`src/rtl/bound_flasher_pkg.sv`:
```
// rtl/bound_flasher_pkg.sv - shared state encoding and lamp-count targets for the bounce pattern
package bound_flasher_pkg;

  localparam int NUM_LEDS = 16;

  typedef enum logic [2:0] {
    IDLE = 3'd0,
    UP1  = 3'd1,
    DN1  = 3'd2,
    UP2  = 3'd3,
    DN2  = 3'd4,
    UP3  = 3'd5,
    DN3  = 3'd6
  } state_t;

  localparam logic [4:0] MIN0  = 5'd0;
  localparam logic [4:0] MAX1  = 5'd6;
  localparam logic [4:0] MAX2  = 5'd11;
  localparam logic [4:0] MIN2  = 5'd5;
  localparam logic [4:0] MAX3  = 5'd16;
  localparam logic [4:0] KB_LO = 5'd6;
  localparam logic [4:0] KB_HI = 5'd11;

endpackage

```
`src/rtl/bound_flasher_if.sv`:
```
// rtl/bound_flasher_if.sv - lamp-count to lamp-bar link between the controller and the decoder
interface bound_flasher_if;

  logic [4:0]  cnt;
  logic [15:0] led;

  modport dec_src  (output cnt, input led);
  modport dec_sink (input cnt, output led);

endinterface

```
`src/rtl/led_thermo_dec.sv`:
```
// rtl/led_thermo_dec.sv - lamp count to thermometer-coded lamp bar
module led_thermo_dec
  import bound_flasher_pkg::*;
(
  bound_flasher_if.dec_sink bus
);

  // Lamp i is lit whenever fewer than cnt lamps sit below it; cnt 16 lights all.
  always_comb begin
    bus.led = '0;
    for (int i = 0; i < NUM_LEDS; i++) begin
      bus.led[i] = (5'(i) < bus.cnt);
    end
  end

endmodule

```
`src/rtl/bound_flasher.sv`:
```
// rtl/bound_flasher.sv - bounce-pattern lamp bar controller with flick-driven kickbacks
module bound_flasher
  import bound_flasher_pkg::*;
(
  input  logic        clk,
  input  logic        rst_n,
  input  logic        flick,
  output logic [15:0] LED
);

  state_t     state_q, state_d;
  logic [4:0] cnt_q, cnt_d;

  bound_flasher_if dec_bus ();

  assign dec_bus.cnt = cnt_q;
  assign LED         = dec_bus.led;

  led_thermo_dec u_dec (
    .bus (dec_bus)
  );

  // rst_n is active-high despite its name.
  always_ff @(posedge clk or posedge rst_n) begin
    if (rst_n) begin
      state_q <= IDLE;
      cnt_q   <= MIN0;
    end else begin
      state_q <= state_d;
      cnt_q   <= cnt_d;
    end
  end

  // Turn-arounds load the neighbouring count directly so every edge moves cnt by one.
  always_comb begin
    state_d = state_q;
    cnt_d   = cnt_q;
    case (state_q)
      IDLE: begin
        if (flick) begin
          state_d = UP1;
          cnt_d   = 5'd1;
        end else begin
          cnt_d = MIN0;
        end
      end
      UP1: begin
        if (cnt_q >= MAX1) begin
          state_d = DN1;
          cnt_d   = MAX1 - 5'd1;
        end else begin
          cnt_d = cnt_q + 5'd1;
        end
      end
      DN1: begin
        if (cnt_q == MIN0) begin
          state_d = UP2;
          cnt_d   = MIN0 + 5'd1;
        end else begin
          cnt_d = cnt_q - 5'd1;
        end
      end
      UP2: begin
        if (flick && (cnt_q == KB_LO || cnt_q == KB_HI)) begin
          state_d = DN1;
          cnt_d   = cnt_q - 5'd1;
        end else if (cnt_q >= MAX2) begin
          state_d = DN2;
          cnt_d   = MAX2 - 5'd1;
        end else begin
          cnt_d = cnt_q + 5'd1;
        end
      end
      DN2: begin
        if (cnt_q <= MIN2) begin
          state_d = UP3;
          cnt_d   = MIN2 + 5'd1;
        end else begin
          cnt_d = cnt_q - 5'd1;
        end
      end
      UP3: begin
        if (flick && cnt_q == KB_HI) begin
          state_d = DN2;
          cnt_d   = KB_HI - 5'd1;
        end else if (cnt_q >= MAX3) begin
          state_d = DN3;
          cnt_d   = MAX3 - 5'd1;
        end else begin
          cnt_d = cnt_q + 5'd1;
        end
      end
      DN3: begin
        if (cnt_q == MIN0) begin
          state_d = IDLE;
          cnt_d   = MIN0;
        end else begin
          cnt_d = cnt_q - 5'd1;
        end
      end
      default: begin
        state_d = IDLE;
        cnt_d   = MIN0;
      end
    endcase
  end

endmodule

```
`config.mk`:
```
export PLATFORM = asap7
export DESIGN_NAME = bound_flasher
export DESIGN_NICKNAME = d
export VERILOG_FILES = /design/src/rtl/bound_flasher_pkg.sv /design/src/rtl/bound_flasher_if.sv /design/src/rtl/led_thermo_dec.sv /design/src/rtl/bound_flasher.sv
export SDC_FILE = /design/constraint.sdc
export NUM_CORES = 1
export LEC_CHECK = 0
export BUFFER_PORTS_ARGS = -buffer_cell BUFx2_ASAP7_75t_R
export CAP_MARGIN = 20
export CORE_MARGIN = 1
export CORE_UTILIZATION = 55
export CORNER = TC
export CTS_CLUSTER_DIAMETER = 30
export DETAILED_ROUTE_END_ITERATION = 8
export GPL_TIMING_DRIVEN = 0
export PLACE_DENSITY = 0.81
export SLEW_MARGIN = 20
export SYNTH_ARGS = -nofsm -noshare
export SYNTH_HDL_FRONTEND = slang
export SYNTH_SLANG_ARGS = --single-unit
```
`constraint.sdc`:
```
# times in ps, capacitances in fF
create_clock -name clk -period 670 [get_ports clk]
set_clock_uncertainty 20 [all_clocks]
set_input_delay 33.5 -clock clk [delete_from_list [all_inputs] [get_ports clk]]
set_output_delay 33.5 -clock clk [all_outputs]
set_load 2 [all_outputs]
```
==> results of run 1 <==
worst min-delay path by stage:
stage               start                     end  slack, ps  cells past startpoint
finish              rst_n  state_q[0]$_DFFE_PP0P_          3                      3
global route        rst_n  state_q[0]$_DFFE_PP0P_          5                      3
CTS                 rst_n  state_q[0]$_DFFE_PP0P_          5                      3
detailed placement  rst_n  state_q[0]$_DFFE_PP0P_         29                      2
global placement    rst_n  state_q[1]$_DFFE_PP0P_         28                      2
floorplan           rst_n      cnt_q[0]$_DFF_PP0_          9                      1
flip-flops by register name, indices dropped and copies added, names as in the netlist:
name / flops
cnt_q: 5
state_q: 3
synthesized netlist by cell type (all sizes together), types with 2 or more instances:
master      n  area [um^2]
AND2        5        0.496
INV        13        0.598
OR3         6        0.525
BUF        11         1.05
AO221       3        0.437
AOI21       4        0.467
NOR2        2        0.175
OA21        7        0.714
OR2         4        0.350
NOR3        2        0.321
AO21       15         1.33
OR4         2        0.204
NAND2       9        0.904
AND5        2        0.408
AND3        6        0.525
OAI21       5        0.583
XNOR2       3        0.481
AND4        4        0.423
OA211       4        0.467
DFFASRHQN   8         3.03
cell families after synthesis:
logic type | after synthesis | synth area share
compound gates | 44 | 0.336
xor+xnor | 4 | 0.0427
buf+inv | 24 | 0.110
flops | 8 | 0.202
other cells | 1 | 0.00291
simple gates | 44 | 0.307
placed cells by master (no fill, tap or decap), types with 4 or more instances in the layout:
cell type,Yosys,final
TIEHIx1_ASAP7_75t_R,1,8
AND2x2_ASAP7_75t_R,4,4
AOI21x1_ASAP7_75t_R,4,4
OA211x2_ASAP7_75t_R,4,4
OR3x1_ASAP7_75t_R,6,6
DFFASRHQNx1_ASAP7_75t_R,8,8
OA21x2_ASAP7_75t_R,7,7
INVx1_ASAP7_75t_R,11,11
AND3x1_ASAP7_75t_R,6,6
BUFx2_ASAP7_75t_R,6,28
OAI21x1_ASAP7_75t_R,5,5
AO21x1_ASAP7_75t_R,14,14
NAND2x1_ASAP7_75t_R,7,7
OR2x2_ASAP7_75t_R,4,4
final cells by class:
class	count	share of cell area
Tie cell	8	0.0194
Buffer	11	0.0582
Multi-Input combinational cell	92	0.571
Inverter	13	0.0331
Sequential cell	8	0.168
Timing Repair Buffer	19	0.0768
Tap cell	38	0.0614
Clock buffer	3	0.0121
report_power, final:
part / switching, mW / internal [mW] / leakage, nW / total, mW
combinational: 0.0822 / 0.0754 / 12.7 / 0.158
clock: 0.00435 / 0.00456 / 0.205 / 0.00891
sequential: 0.00589 / 0.0213 / 1.32 / 0.0271
worst max-delay path, stage by stage, from the launching register on:
cell and delay (ps):
DFFASRHQNx1_ASAP7_75t_R 71, BUFx2_ASAP7_75t_R 44, AND2x2_ASAP7_75t_R 39, AOI21x1_ASAP7_75t_R 18, OR2x2_ASAP7_75t_R 21, BUFx2_ASAP7_75t_R 20
metal layers:
| layer | routed length (um) | vias up | share of wire | GRT usage |
|---|---|---|---|---|
| M7 | 0 | - | 0 | 0 |
| M6 | 0 | 0 | 0 | 0 |
| M5 | 7 | 0 | 0.022 | 0.0174 |
| M4 | 35 | 16 | 0.11 | 0.0211 |
| M3 | 164 | 92 | 0.51 | 0.156 |
| M2 | 113 | 697 | 0.35 | 0.187 |
| M1 | - | 500 | - | - |
per-stage QoR:
step / hold WS (ps) / util / cell area (um^2)
6_report: 3.40 / 0.678 / 18.0
3_3_place_gp: 28.0 / 0.667 / 17.7
2_1_floorplan: 9.08 / - / 15.3
5_1_grt: 4.94 / 0.678 / 18.0
4_1_cts: 4.62 / 0.678 / 18.0
3_5_place_dp: 28.8 / 0.667 / 17.7
timing repair:
| item | CTS | global route |
|---|---|---|
| setup endpoints to repair | 0 | 0 |
| hold endpoints to repair | 8 | 0 |
| setup buffers | 0 | 0 |
| hold buffers | 1 | 0 |
==> metrics.md, run 1 <==
| Metric | Value |
|---|---|
| Clock-pin slew reported for the worst setup and hold paths after clock tree synthesis | `15 ps` |
| Minimum setup slack among reg-to-reg paths | `367 ps` |
| Clock net sink count | `8` |
| Clock tree root driver cell | `BUFx2_ASAP7_75t_R` |
| Maximum clock rate | `3270 MHz` |
| Final instance count without filler cells | `192` |
| Worst setup path start | `cnt_q[0]$_DFF_PP0_` |
| CP endpoint kind | `output pin` |
| Routed length per instance | `1.67 um` |
| Gate count of the mapped netlist | `125` |
| Start-to-end type of the worst setup path | `flop to output pin` |
| Warning count from the yosys run | `1` |
| Clock tree from TritonCTS | `built` |
| Maxcap violations | `0` |
| Global-route wire length before repair | `522 um` |
| Number of inserted filler cells in the final layout | `157` |
| Number of synthesized register bits | `8` |
| Number of distinct library cells after synthesis | `38` |
| Average vias per placed instance | `6.80` |
| Worst flop-to-flop path startpoint | `cnt_q[1]$_DFF_PP0_` |
| Initial cell density of the core | `0.565` |
| Summed instance area of the synthesized netlist | `15.0 um^2` |
| Routed via count | `1,305` |
| Crit Reg-Reg Endpoint | `state_q[2]$_DFFE_PP0P_` |
| Mean post-synth cell area | `0.120 um^2` |
| Slew headroom | `0.803` |
| Count of inserted antenna diode cells | `0` |
| Total leakage power | `14.2 nW` |
| Number of endpoints failing setup at the final stage | `0` |
| Antenna-violating nets left | `0` |
| Chip Height | `7.23 um` |
| Slew at the pin with the worst max-slew slack | `63.0 ps` |
| Count of buffers from port buffering | `18` |
| Required time worst endpoint | `617 ps` |
| Worst R2R Path Depth | `5` |
| Pwr per Cell Area | `10,700 nW/um^2` |
| Number of global-route vias before repair | `1,154` |
| Primary FF master, synth | `DFFASRHQNx1_ASAP7_75t_R` |
| Total GRT Usage | `0.0784` |
| Footprint of the multi-input gates | `10.3 um^2` |
| Share of the yosys chip area belonging to registers | `0.202` |
| Estimated wirelength of the detail-placed design | `260 um` |
| Status | `completed` |
| Total Power Consumption | `0.194 mW` |
| Final hold vios | `0` |
| Maximum fanout along the worst path | `10` |
| Final critical-path required period | `306 ps` |
| Critical Path End | `LED[8]` |
| Clock Latency Late Sink | `37 ps` |
| Async SR Flop Fraction | `1.00` |
| I/O pin cnt | `19` |
| Final-stage net count | `159` |
| Wirelength, routed | `321 um` |
| GR Overflow Total | `0` |
| Maximum number of pins on one net before global-route repair | `11` |
| Number of DRC markers in iteration 0 | `18` |
| Routability cong. | `0.531` |
| Layout Area Growth over Synthesis | `20.1%` |
| Number of core rows | `19` |
| DRC violations left | `0` |
| Worst Hold Class | `input port to asynchronous set/reset pin` |
| Placeable core region | `26.6 um^2` |
| Post-Route Setup TNS | `0 ps` |
| Post-Place Setup Slack | `372 ps` |
| Peak supply drop | `0.00430 V` |
| Share of final-layout standard cells stronger than drive strength 1 | `0.429` |
| Final slew viol count | `0` |
| Area taken by flip-flops and latches | `3.03 um^2` |
| Final worst slack | `364 ps` |
| Unrepaired setup endpoints after global routing | `no` |
| Element type at the critical path start | `flop` |
| DP Cell Count | `188` |
| Ratio of final minimum period to clock period | `0.456` |
| Horiz. Die Dim | `7.23 um` |
| Area enclosed by the die boundary | `52.2 um^2` |
| Data arrival time of the critical path | `252 ps` |
| CTS max path bufs | `2` |
| Router iterations before antenna repair | `2` |
| Number of gates resized after cts | `0` |
| H-Tree Depth | `1` |
| Total CTS buffers | `3` |
(Power assumes the default switching activity.)
==> run 2: changes to the inputs <==
Settings changed: ABC_AREA set to 1.
Clock period 670 ps to 287 ps, I/O delays scaled along.
==> run 2 against run 1 <==
Via count up 7.7%. Non-clock buffer count up 11. Sequential power up 140%. Critical path depth up 5. Area after synthesis up 8.2%. Synthesized cell count up 18%. Worst hold slack worse by 2.0 ps. Utilization up 8.5 points. Sequential cell count unchanged. Largest cell class unchanged. Setup slack worse by 360 ps. Final cell count up 19%. Wire length up 9.3%.
==> metrics.md, run 2 <==
| Metric | Value |
|---|---|
| Clock net sink count | `8 (unchanged)` |
| CP endpoint kind | `flop (was output pin)` |
| Largest area contributor in the synthesized netlist | `DFFASRHQNx1_ASAP7_75t_R (unchanged)` |
| Proportion of netlist area held by the largest area contributor | `0.187 (was 0.202)` |
| Largest stage delay on the critical path | `73 ps (was 71 ps)` |
| Final instance count without filler cells | `229 (was 192)` |
| DP Cell Count | `211 (was 188)` |
| Cell with the most instances after synthesis | `NOR2x1_ASAP7_75t_R (was AO21x1_ASAP7_75t_R)` |
| Final-stage net count | `196 (was 159)` |
| Number of endpoints failing setup at the final stage | `0 (unchanged)` |
| Final hold vios | `0 (unchanged)` |
| Worst R2R Path Depth | `10 (was 5)` |
| Estimated wirelength of the detail-placed design | `280 um (was 260 um)` |
| Clock tree root driver cell | `BUFx2_ASAP7_75t_R (unchanged)` |
| Standard cell with the maximum stage delay on the critical path | `DFFASRHQNx1_ASAP7_75t_R (unchanged)` |
| Clock tree from TritonCTS | `built (unchanged)` |
| Maximum clock rate | `3550 MHz` |
| Leading cell types in the layout, fill and taps excluded | `26 x BUFx2_ASAP7_75t_R, 17 x NAND2x1_ASAP7_75t_R, 16 x NOR2x1_ASAP7_75t_R, 15 x INVx1_ASAP7_75t_R, 15 x BUFx3_ASAP7_75t_R (was 28 x BUFx2_ASAP7_75t_R, 14 x AO21x1_ASAP7_75t_R, 11 x INVx1_ASAP7_75t_R, 8 x DFFASRHQNx1_ASAP7_75t_R, 8 x TIEHIx1_ASAP7_75t_R)` |
| Count of buffers from port buffering | `18 (unchanged)` |
| Warning count from the yosys run | `1 (unchanged)` |
| GR Overflow Total | `0 (unchanged)` |
| Most common cell after layout, fill and taps aside | `BUFx2_ASAP7_75t_R (unchanged)` |
| Most used standard cells in the synthesized netlist | `20 x NOR2x1_ASAP7_75t_R, 19 x NAND2x1_ASAP7_75t_R, 18 x INVx1_ASAP7_75t_R (was 14 x AO21x1_ASAP7_75t_R, 11 x INVx1_ASAP7_75t_R, 8 x DFFASRHQNx1_ASAP7_75t_R)` |
| Slew at the pin with the worst max-slew slack | `64.4 ps (was 63.0 ps)` |
| Number of distinct library cells after synthesis | `25 (was 38)` |
| Count of inserted antenna diode cells | `0 (unchanged)` |
| Slew headroom | `0.799 (was 0.803)` |
| H-Tree Depth | `1 (unchanged)` |
| Data arrival time of the critical path | `282 ps (was 252 ps)` |
| Average vias per placed instance | `6.14 (was 6.80)` |
| Routed via count | `1,406 (was 1,305)` |
| Total GRT Usage | `0.0776 (was 0.0784)` |
| Worst Hold Class | `input port to asynchronous set/reset pin (unchanged)` |
| Initial cell density of the core | `0.586 (was 0.565)` |
| CTS max path bufs | `2 (unchanged)` |
| Ratio of final minimum period to clock period | `0.981` |
| Worst setup path start | `state_q[1]$_DFFE_PP0P_ (was cnt_q[0]$_DFF_PP0_)` |
| Largest regs | `cnt_q: 5 flops, state_q: 3 flops (unchanged)` |
| Gate count of the mapped netlist | `148 (was 125)` |
| Status | `completed (unchanged)` |
| Area of all placed cells without fillers | `21.1 um^2 (was 18.0 um^2)` |
| Element type at the critical path start | `flop (unchanged)` |
| Peak supply drop | `0.0165 V (was 0.00430 V)` |
| Wirelength, routed | `351 um (was 321 um)` |
| Min Hold Slack | `1.44 ps (was 3.40 ps)` |
| Async SR Flop Fraction | `1.00 (unchanged)` |
| Horiz. Die Dim | `7.43 um (was 7.23 um)` |
| Global-route wire length before repair | `572 um (was 522 um)` |
| Worst flop-to-flop path startpoint | `state_q[1]$_DFFE_PP0P_ (was cnt_q[1]$_DFF_PP0_)` |
| Number of core rows | `19 (unchanged)` |
| Final critical-path required period | `282 ps` |
| Routed length per instance | `1.53 um (was 1.67 um)` |
| Layout Area Growth over Synthesis | `30.2% (was 20.1%)` |
| Maximum number of pins on one net before global-route repair | `11 (unchanged)` |
| Chip Height | `7.43 um (was 7.23 um)` |
| Final slew viol count | `0 (unchanged)` |
| Number of synthesized register bits | `8 (unchanged)` |
| Total Power Consumption | `0.650 mW (was 0.194 mW)` |
| Required time worst endpoint | `287 ps (was 617 ps)` |
| Flip-flop count of the largest register after layout | `5 (unchanged)` |
| Placed cell area | `19.1 um^2 (was 17.7 um^2)` |
| Clock-pin slew reported for the worst setup and hold paths after clock tree synthesis | `15 ps (about the same)` |
| Number of global-route vias before repair | `1,292 (was 1,154)` |
| Primary FF master, synth | `DFFASRHQNx1_ASAP7_75t_R (unchanged)` |
| Summed instance area of the synthesized netlist | `16.2 um^2 (was 15.0 um^2)` |
| Area enclosed by the die boundary | `55.3 um^2 (was 52.2 um^2)` |
| Share of final-layout standard cells stronger than drive strength 1 | `0.403 (was 0.429)` |
| Clock Latency Late Sink | `37 ps (about the same)` |
| Pwr per Cell Area | `30,800 nW/um^2 (was 10,700 nW/um^2)` |
| Router iterations before antenna repair | `2 (unchanged)` |
| DRC violations left | `0 (unchanged)` |
| Maxcap violations | `0 (unchanged)` |
| Routability cong. | `0.526 (was 0.531)` |
| Placeable core region | `27.7 um^2 (was 26.6 um^2)` |
| Share of the yosys chip area belonging to registers | `0.187 (was 0.202)` |
| Total CTS buffers | `3 (unchanged)` |
| Dominant cells by area after synthesis | `DFFASRHQNx1_ASAP7_75t_R 19%, NOR2x1_ASAP7_75t_R 11%, NAND2x1_ASAP7_75t_R 10%, OAI21x1_ASAP7_75t_R 10%, AO21x1_ASAP7_75t_R 7.0% (was DFFASRHQNx1_ASAP7_75t_R 20%, AO21x1_ASAP7_75t_R 8.2%, OA21x2_ASAP7_75t_R 4.8%, NAND2x1_ASAP7_75t_R 4.1%, OAI21x1_ASAP7_75t_R 3.9%)` |
| I/O pin cnt | `19 (unchanged)` |
| Antenna-violating nets left | `0 (unchanged)` |
| Maximum fanout along the worst path | `4 (was 10)` |
| Mean post-synth cell area | `0.110 um^2 (was 0.120 um^2)` |
| Start-to-end type of the worst setup path | `flop to flop (was flop to output pin)` |
| Post-Route Setup TNS | `0 ps (unchanged)` |
| Total leakage power | `17.9 nW (was 14.2 nW)` |
| Number of DRC markers in iteration 0 | `13 (was 18)` |
| CP cell instances | `BUFx3 -> BUFx3 -> AND3x2 -> NAND2x1 -> NAND2x1 -> INVx1 -> NAND2x2 -> INVx3 -> NAND2x2 -> OAI21x1 (was BUFx2 -> AND2x2 -> AOI21x1 -> OR2x2 -> BUFx2)` |
| Register name with the most flops | `cnt_q (unchanged)` |
run 2: cell types whose count changed after synthesis, sizes merged, moves of 6 or more:
cell | previous run | this run
OAI21 | 5 | 14
NAND3 | 1 | 7
NOR2 | 2 | 22
INV | 13 | 24
OA21 | 7 | 1
NAND2 | 9 | 22
run 2: worst max-delay path, delay by kind of cell (launching register included):
kind / cells / cell delay (ps)
and+or+nand+nor: 5 / 78
DFF: 1 / 73
AOI/OAI and AO/OA: 1 / 15
buffers and inverters: 4 / 76
run 2: kinds of logic (layout without fill, tap and decap cells):
family | count (synthesis) | after routing | share of synthesized area
other cells | 1 | 8 | 0.00269
buf+inv | 32 | 68 | 0.118
xor+xnor | 3 | 3 | 0.0296
flops | 8 | 8 | 0.187
compound gates | 39 | 39 | 0.258
simple gates | 65 | 65 | 0.405
run 2: metal layers:
layer | share of wire | track usage | wire (um)
M2 | 0.34 | 0.166 | 118
M3 | 0.53 | 0.171 | 186
M6 | 0 | 0 | 0
M5 | 0.037 | 0.0266 | 13
M7 | 0 | 0 | 0
M4 | 0.094 | 0.00870 | 33
run 2: report_power, final:
group | total [mW] | leakage, nW | switching (mW) | internal [mW]
combinational | 0.565 | 16.4 | 0.331 | 0.234
sequential | 0.0638 | 1.31 | 0.00906 | 0.0547
clock | 0.0214 | 0.205 | 0.0107 | 0.0107
total | 0.650 | 17.9 | 0.351 | 0.299
run 2: what timing repair did:
item / in CTS / in global routing
setup buffers: 4 / 9
hold buffers: 2 / 0
endpoints found under the hold margin: 8 / 0
setup endpoints to repair: 5 / 7
pin swaps: 2 / 11
resized for setup: 3 / 11
run 2: area by class of cell:
| cell class | instances | area, um^2 |
|---|---|---|
| clock buffer | 3 | 0.219 |
| fill | 136 | 6.56 |
| tie | 8 | 0.350 |
| buffer | 8 | 0.773 |
| sequential | 8 | 3.03 |
| inverter | 24 | 1.24 |
| timing repair buffer | 33 | 2.65 |
| tap | 38 | 1.11 |
| multi-input combinational | 107 | 11.8 |
run 2: worst paths after layout:
kind / to / slack (ps)
setup / recovery: state_q[1]$_DFFE_PP0P_ / 5
hold / removal: cnt_q[4]$_DFF_PP0_ / 1
setup reg to reg: state_q[1]$_DFFE_PP0P_ / 5
hold reg to reg: cnt_q[0]$_DFF_PP0_ / 62
max in group asynchronous: state_q[0]$_DFFE_PP0P_ / 228
min in group clk: cnt_q[0]$_DFF_PP0_ / 11
run 2: through the flow:
| stage | worst slack (ps) | utilization |
|---|---|---|
| after floorplan | 3.71 | - |
| after global placement | -16.5 | 0.689 |
| after detailed placement | -19.9 | 0.689 |
| after CTS | 1.90 | 0.720 |
| after global routing | -0.706 | 0.763 |
| final | 5.33 | 0.763 |
==> run 3: changes to the inputs <==
Settings changed: CORE_UTILIZATION 55 to 52, PLACE_DENSITY 0.81 to 0.8.
Clock period 287 ps to 230 ps, I/O delays scaled along.
==> run 3 against run 2 <==
Total power rose by 45%. Highest routed layer unchanged. Sequential cell count did not move. Die area rose by 4.2%. Setup slack got worse by 50 ps. The flow now finishes with violations (negative setup slack). Global-route usage rose by 1.2 points.
==> metrics.md, run 3 (same netlist as run 2, synthesis figures left out) <==
| Metric | Value |
|---|---|
| Start-to-end type of the worst setup path | `flop to flop (unchanged)` |
| Initial cell density of the core | `0.541 (was 0.586)` |
| Unrepaired setup endpoints after global routing | `yes` |
| Largest stage delay on the critical path | `62 ps (was 73 ps)` |
| Maximum number of pins on one net before global-route repair | `8 (was 11)` |
| H-Tree Depth | `1 (unchanged)` |
| Wirelength, routed | `446 um (was 351 um)` |
| DP Cell Count | `213 (was 211)` |
| Final hold vios | `0 (unchanged)` |
| Routed length per instance | `1.80 um (was 1.53 um)` |
| GR Overflow Total | `0 (unchanged)` |
| Leading cell types in the layout, fill and taps excluded | `32 x BUFx3_ASAP7_75t_R, 16 x BUFx6f_ASAP7_75t_R, 15 x NOR2x1_ASAP7_75t_R, 14 x OAI21x1_ASAP7_75t_R, 14 x NAND2x1_ASAP7_75t_R (was 26 x BUFx2_ASAP7_75t_R, 17 x NAND2x1_ASAP7_75t_R, 16 x NOR2x1_ASAP7_75t_R, 15 x INVx1_ASAP7_75t_R, 15 x BUFx3_ASAP7_75t_R)` |
| CP cell instances | `BUFx6f -> INVx3 -> NOR2x2 -> AOI21x1 -> BUFx3 -> AOI21x1 -> NAND2x1 -> OAI21x1 -> NAND2x1 (was BUFx3 -> BUFx3 -> AND3x2 -> NAND2x1 -> NAND2x1 -> INVx1 -> NAND2x2 -> INVx3 -> NAND2x2 -> OAI21x1)` |
| Final slew viol count | `0 (unchanged)` |
| Min Hold Slack | `9.21 ps (was 1.44 ps)` |
| Maximum fanout along the worst path | `7 (was 4)` |
| Clock-pin slew reported for the worst setup and hold paths after clock tree synthesis | `16 ps (was 15 ps)` |
| Register name with the most flops | `cnt_q (unchanged)` |
| CTS max path bufs | `2 (unchanged)` |
| Sw Pwr | `0.488 mW (was 0.351 mW)` |
| Final worst slack | `-44.2 ps (was 5.33 ps)` |
| Pwr per Cell Area | `39,100 nW/um^2 (was 30,800 nW/um^2)` |
| Clock Latency Late Sink | `37 ps (about the same)` |
| Number of global-route vias before repair | `1,465 (was 1,292)` |
| Comb pwr share | `0.888 (was 0.869)` |
| Fraction of power spent switching nets | `0.516 (was 0.539)` |
| Number of buffers and inverters on the critical path | `3 (was 4)` |
| CP endpoint kind | `flop (unchanged)` |
| Routability cong. | `0.505 (was 0.526)` |
| Count of inserted antenna diode cells | `0 (unchanged)` |
| Worst Hold Class | `input port to asynchronous set/reset pin (unchanged)` |
| Global-route wire length before repair | `676 um (was 572 um)` |
| Share of final-layout standard cells stronger than drive strength 1 | `0.490 (was 0.403)` |
| Horiz. Die Dim | `7.59 um (was 7.43 um)` |
| Slew headroom | `0.836 (was 0.799)` |
| Estimated wirelength of the detail-placed design | `283 um (was 280 um)` |
| Ratio of final minimum period to clock period | `1.19 (was 0.981)` |
| Peak supply drop | `0.0271 V (was 0.0165 V)` |
| DRC violations left | `0 (unchanged)` |
| Placed cell area | `19.2 um^2 (was 19.1 um^2)` |
| Count of buffers from port buffering | `18 (unchanged)` |
| I/O pin cnt | `19 (unchanged)` |
| Slew at the pin with the worst max-slew slack | `52.6 ps (was 64.4 ps)` |
| Area of all placed cells without fillers | `24.2 um^2 (was 21.1 um^2)` |
| Antenna-violating nets left | `0 (unchanged)` |
| Total CTS buffers | `3 (unchanged)` |
| Clock tree from TritonCTS | `built (unchanged)` |
| Number of core rows | `20 (was 19)` |
| Sequential Power Share | `0.084 (was 0.098)` |
| Average vias per placed instance | `6.20 (was 6.14)` |
| Element type at the critical path start | `flop (unchanged)` |
| Clock tree root driver cell | `BUFx2_ASAP7_75t_R (unchanged)` |
| Clock share of power | `0.028 (was 0.033)` |
| Post-Route Setup TNS | `-557 ps (was 0 ps)` |
| Required time worst endpoint | `229 ps (was 287 ps)` |
| Maxcap violations | `0 (unchanged)` |
| Status | `complete, but fails checks (was completed)` |
| Final critical-path required period | `274 ps (was 282 ps)` |
| Final-stage net count | `213 (was 196)` |
| Flip-flop count of the largest register after layout | `5 (unchanged)` |
| Clock net sink count | `8 (unchanged)` |
| Kind of cell adding the most delay to the critical path | `buffers and inverters (was simple AND/OR/NAND/NOR gates)` |
| Standard cell with the maximum stage delay on the critical path | `DFFASRHQNx1_ASAP7_75t_R (unchanged)` |
| Most common cell after layout, fill and taps aside | `BUFx3_ASAP7_75t_R (was BUFx2_ASAP7_75t_R)` |
| Maximum clock rate | `3650 MHz (was 3550 MHz)` |
| Internal power component | `0.458 mW (was 0.299 mW)` |
| Failing checks | `negative setup slack` |
| Number of endpoints failing setup at the final stage | `23 (was 0)` |
| Area enclosed by the die boundary | `57.6 um^2 (was 55.3 um^2)` |
| Placeable core region | `30.0 um^2 (was 27.7 um^2)` |
| Router iterations before antenna repair | `2 (unchanged)` |
| Number of DRC markers in iteration 0 | `8 (was 13)` |
| Number of inserted filler cells in the final layout | `133 (was 136)` |
| Total leakage power | `24.3 nW (was 17.9 nW)` |
| Final instance count without filler cells | `248 (was 229)` |
| Largest regs | `cnt_q: 5 flops, state_q: 3 flops (unchanged)` |
| Layout Area Growth over Synthesis | `48.7% (was 30.2%)` |
| Chip Height | `7.59 um (was 7.43 um)` |
| Total GRT Usage | `0.0899 (was 0.0776)` |
| Routed via count | `1,537 (was 1,406)` |
| Data arrival time of the critical path | `273 ps (was 282 ps)` |
[run 3: cell type report]
cell class	count	area (um^2)	share of cell area
clock buffers	3	0.219	0.00905
repair buffers	50	4.75	0.197
well taps	40	1.17	0.0483
inverters	24	1.39	0.0573
plain buffers	8	1.11	0.0459
multi-input cells	107	12.1	0.503
flip-flops and latches	8	3.03	0.126
tie cells	8	0.350	0.0145
[run 3: worst paths after layout]
path	start	slack, ps	to	cells after the start
min in group clk	flick	12	cnt_q[0]$_DFF_PP0_	4
setup reg to reg	cnt_q[2]$_DFF_PP0_	-44	cnt_q[0]$_DFF_PP0_	9
setup / recovery	cnt_q[2]$_DFF_PP0_	-44	cnt_q[0]$_DFF_PP0_	9
max in group asynchronous	rst_n	132	cnt_q[3]$_DFF_PP0_	6
hold reg to reg	cnt_q[0]$_DFF_PP0_	63	cnt_q[0]$_DFF_PP0_	3
hold / removal	rst_n	9	state_q[0]$_DFFE_PP0P_	5
[run 3: stage by stage]
step	worst slack, ps	util	total power [mW]
floorplan	-52.9	-	0.595
global placement	-72.9	0.639	0.694
detailed placement	-77.6	0.639	0.704
CTS	-40.9	0.774	0.894
global route	-51.9	0.804	0.976
finish	-44.2	0.804	0.945
[run 3: repair_timing]
item	CTS	global route
cloned	1	0
hold buffers	4	0
pin swaps	16	7
hold endpoints to repair	8	0
resized for setup	40	12
endpoints found under the setup margin	22	22
setup buffers	21	6
[run 3: worst register-to-register path, delay by kind of cell (launching register included)]
| family | cells | stage delay (ps) |
|---|---|---|
| simple gates | 3 | 46 |
| buf+inv | 3 | 78 |
| compound gates | 3 | 50 |
| flops | 1 | 62 |
[run 3: power groups by stage]
stage / Sequential (mW) / Combinational (mW) / Clock [mW]
after floorplan: 0.0820 / 0.513 / 0
after CTS: 0.0788 / 0.789 / 0.0270
final: 0.0794 / 0.839 / 0.0268
after global placement: 0.0843 / 0.610 / 0
after global routing: 0.0803 / 0.867 / 0.0286
after detailed placement: 0.0841 / 0.620 / 0
[run 3: layer usage]
metal	up-vias	routed length, um	GRT usage
M1	581	-	-
M2	835	143	0.196
M3	102	249	0.205
M4	19	40	0.0114
M5	0	13	0.0189
M6	0	0	0
M7	-	0	0
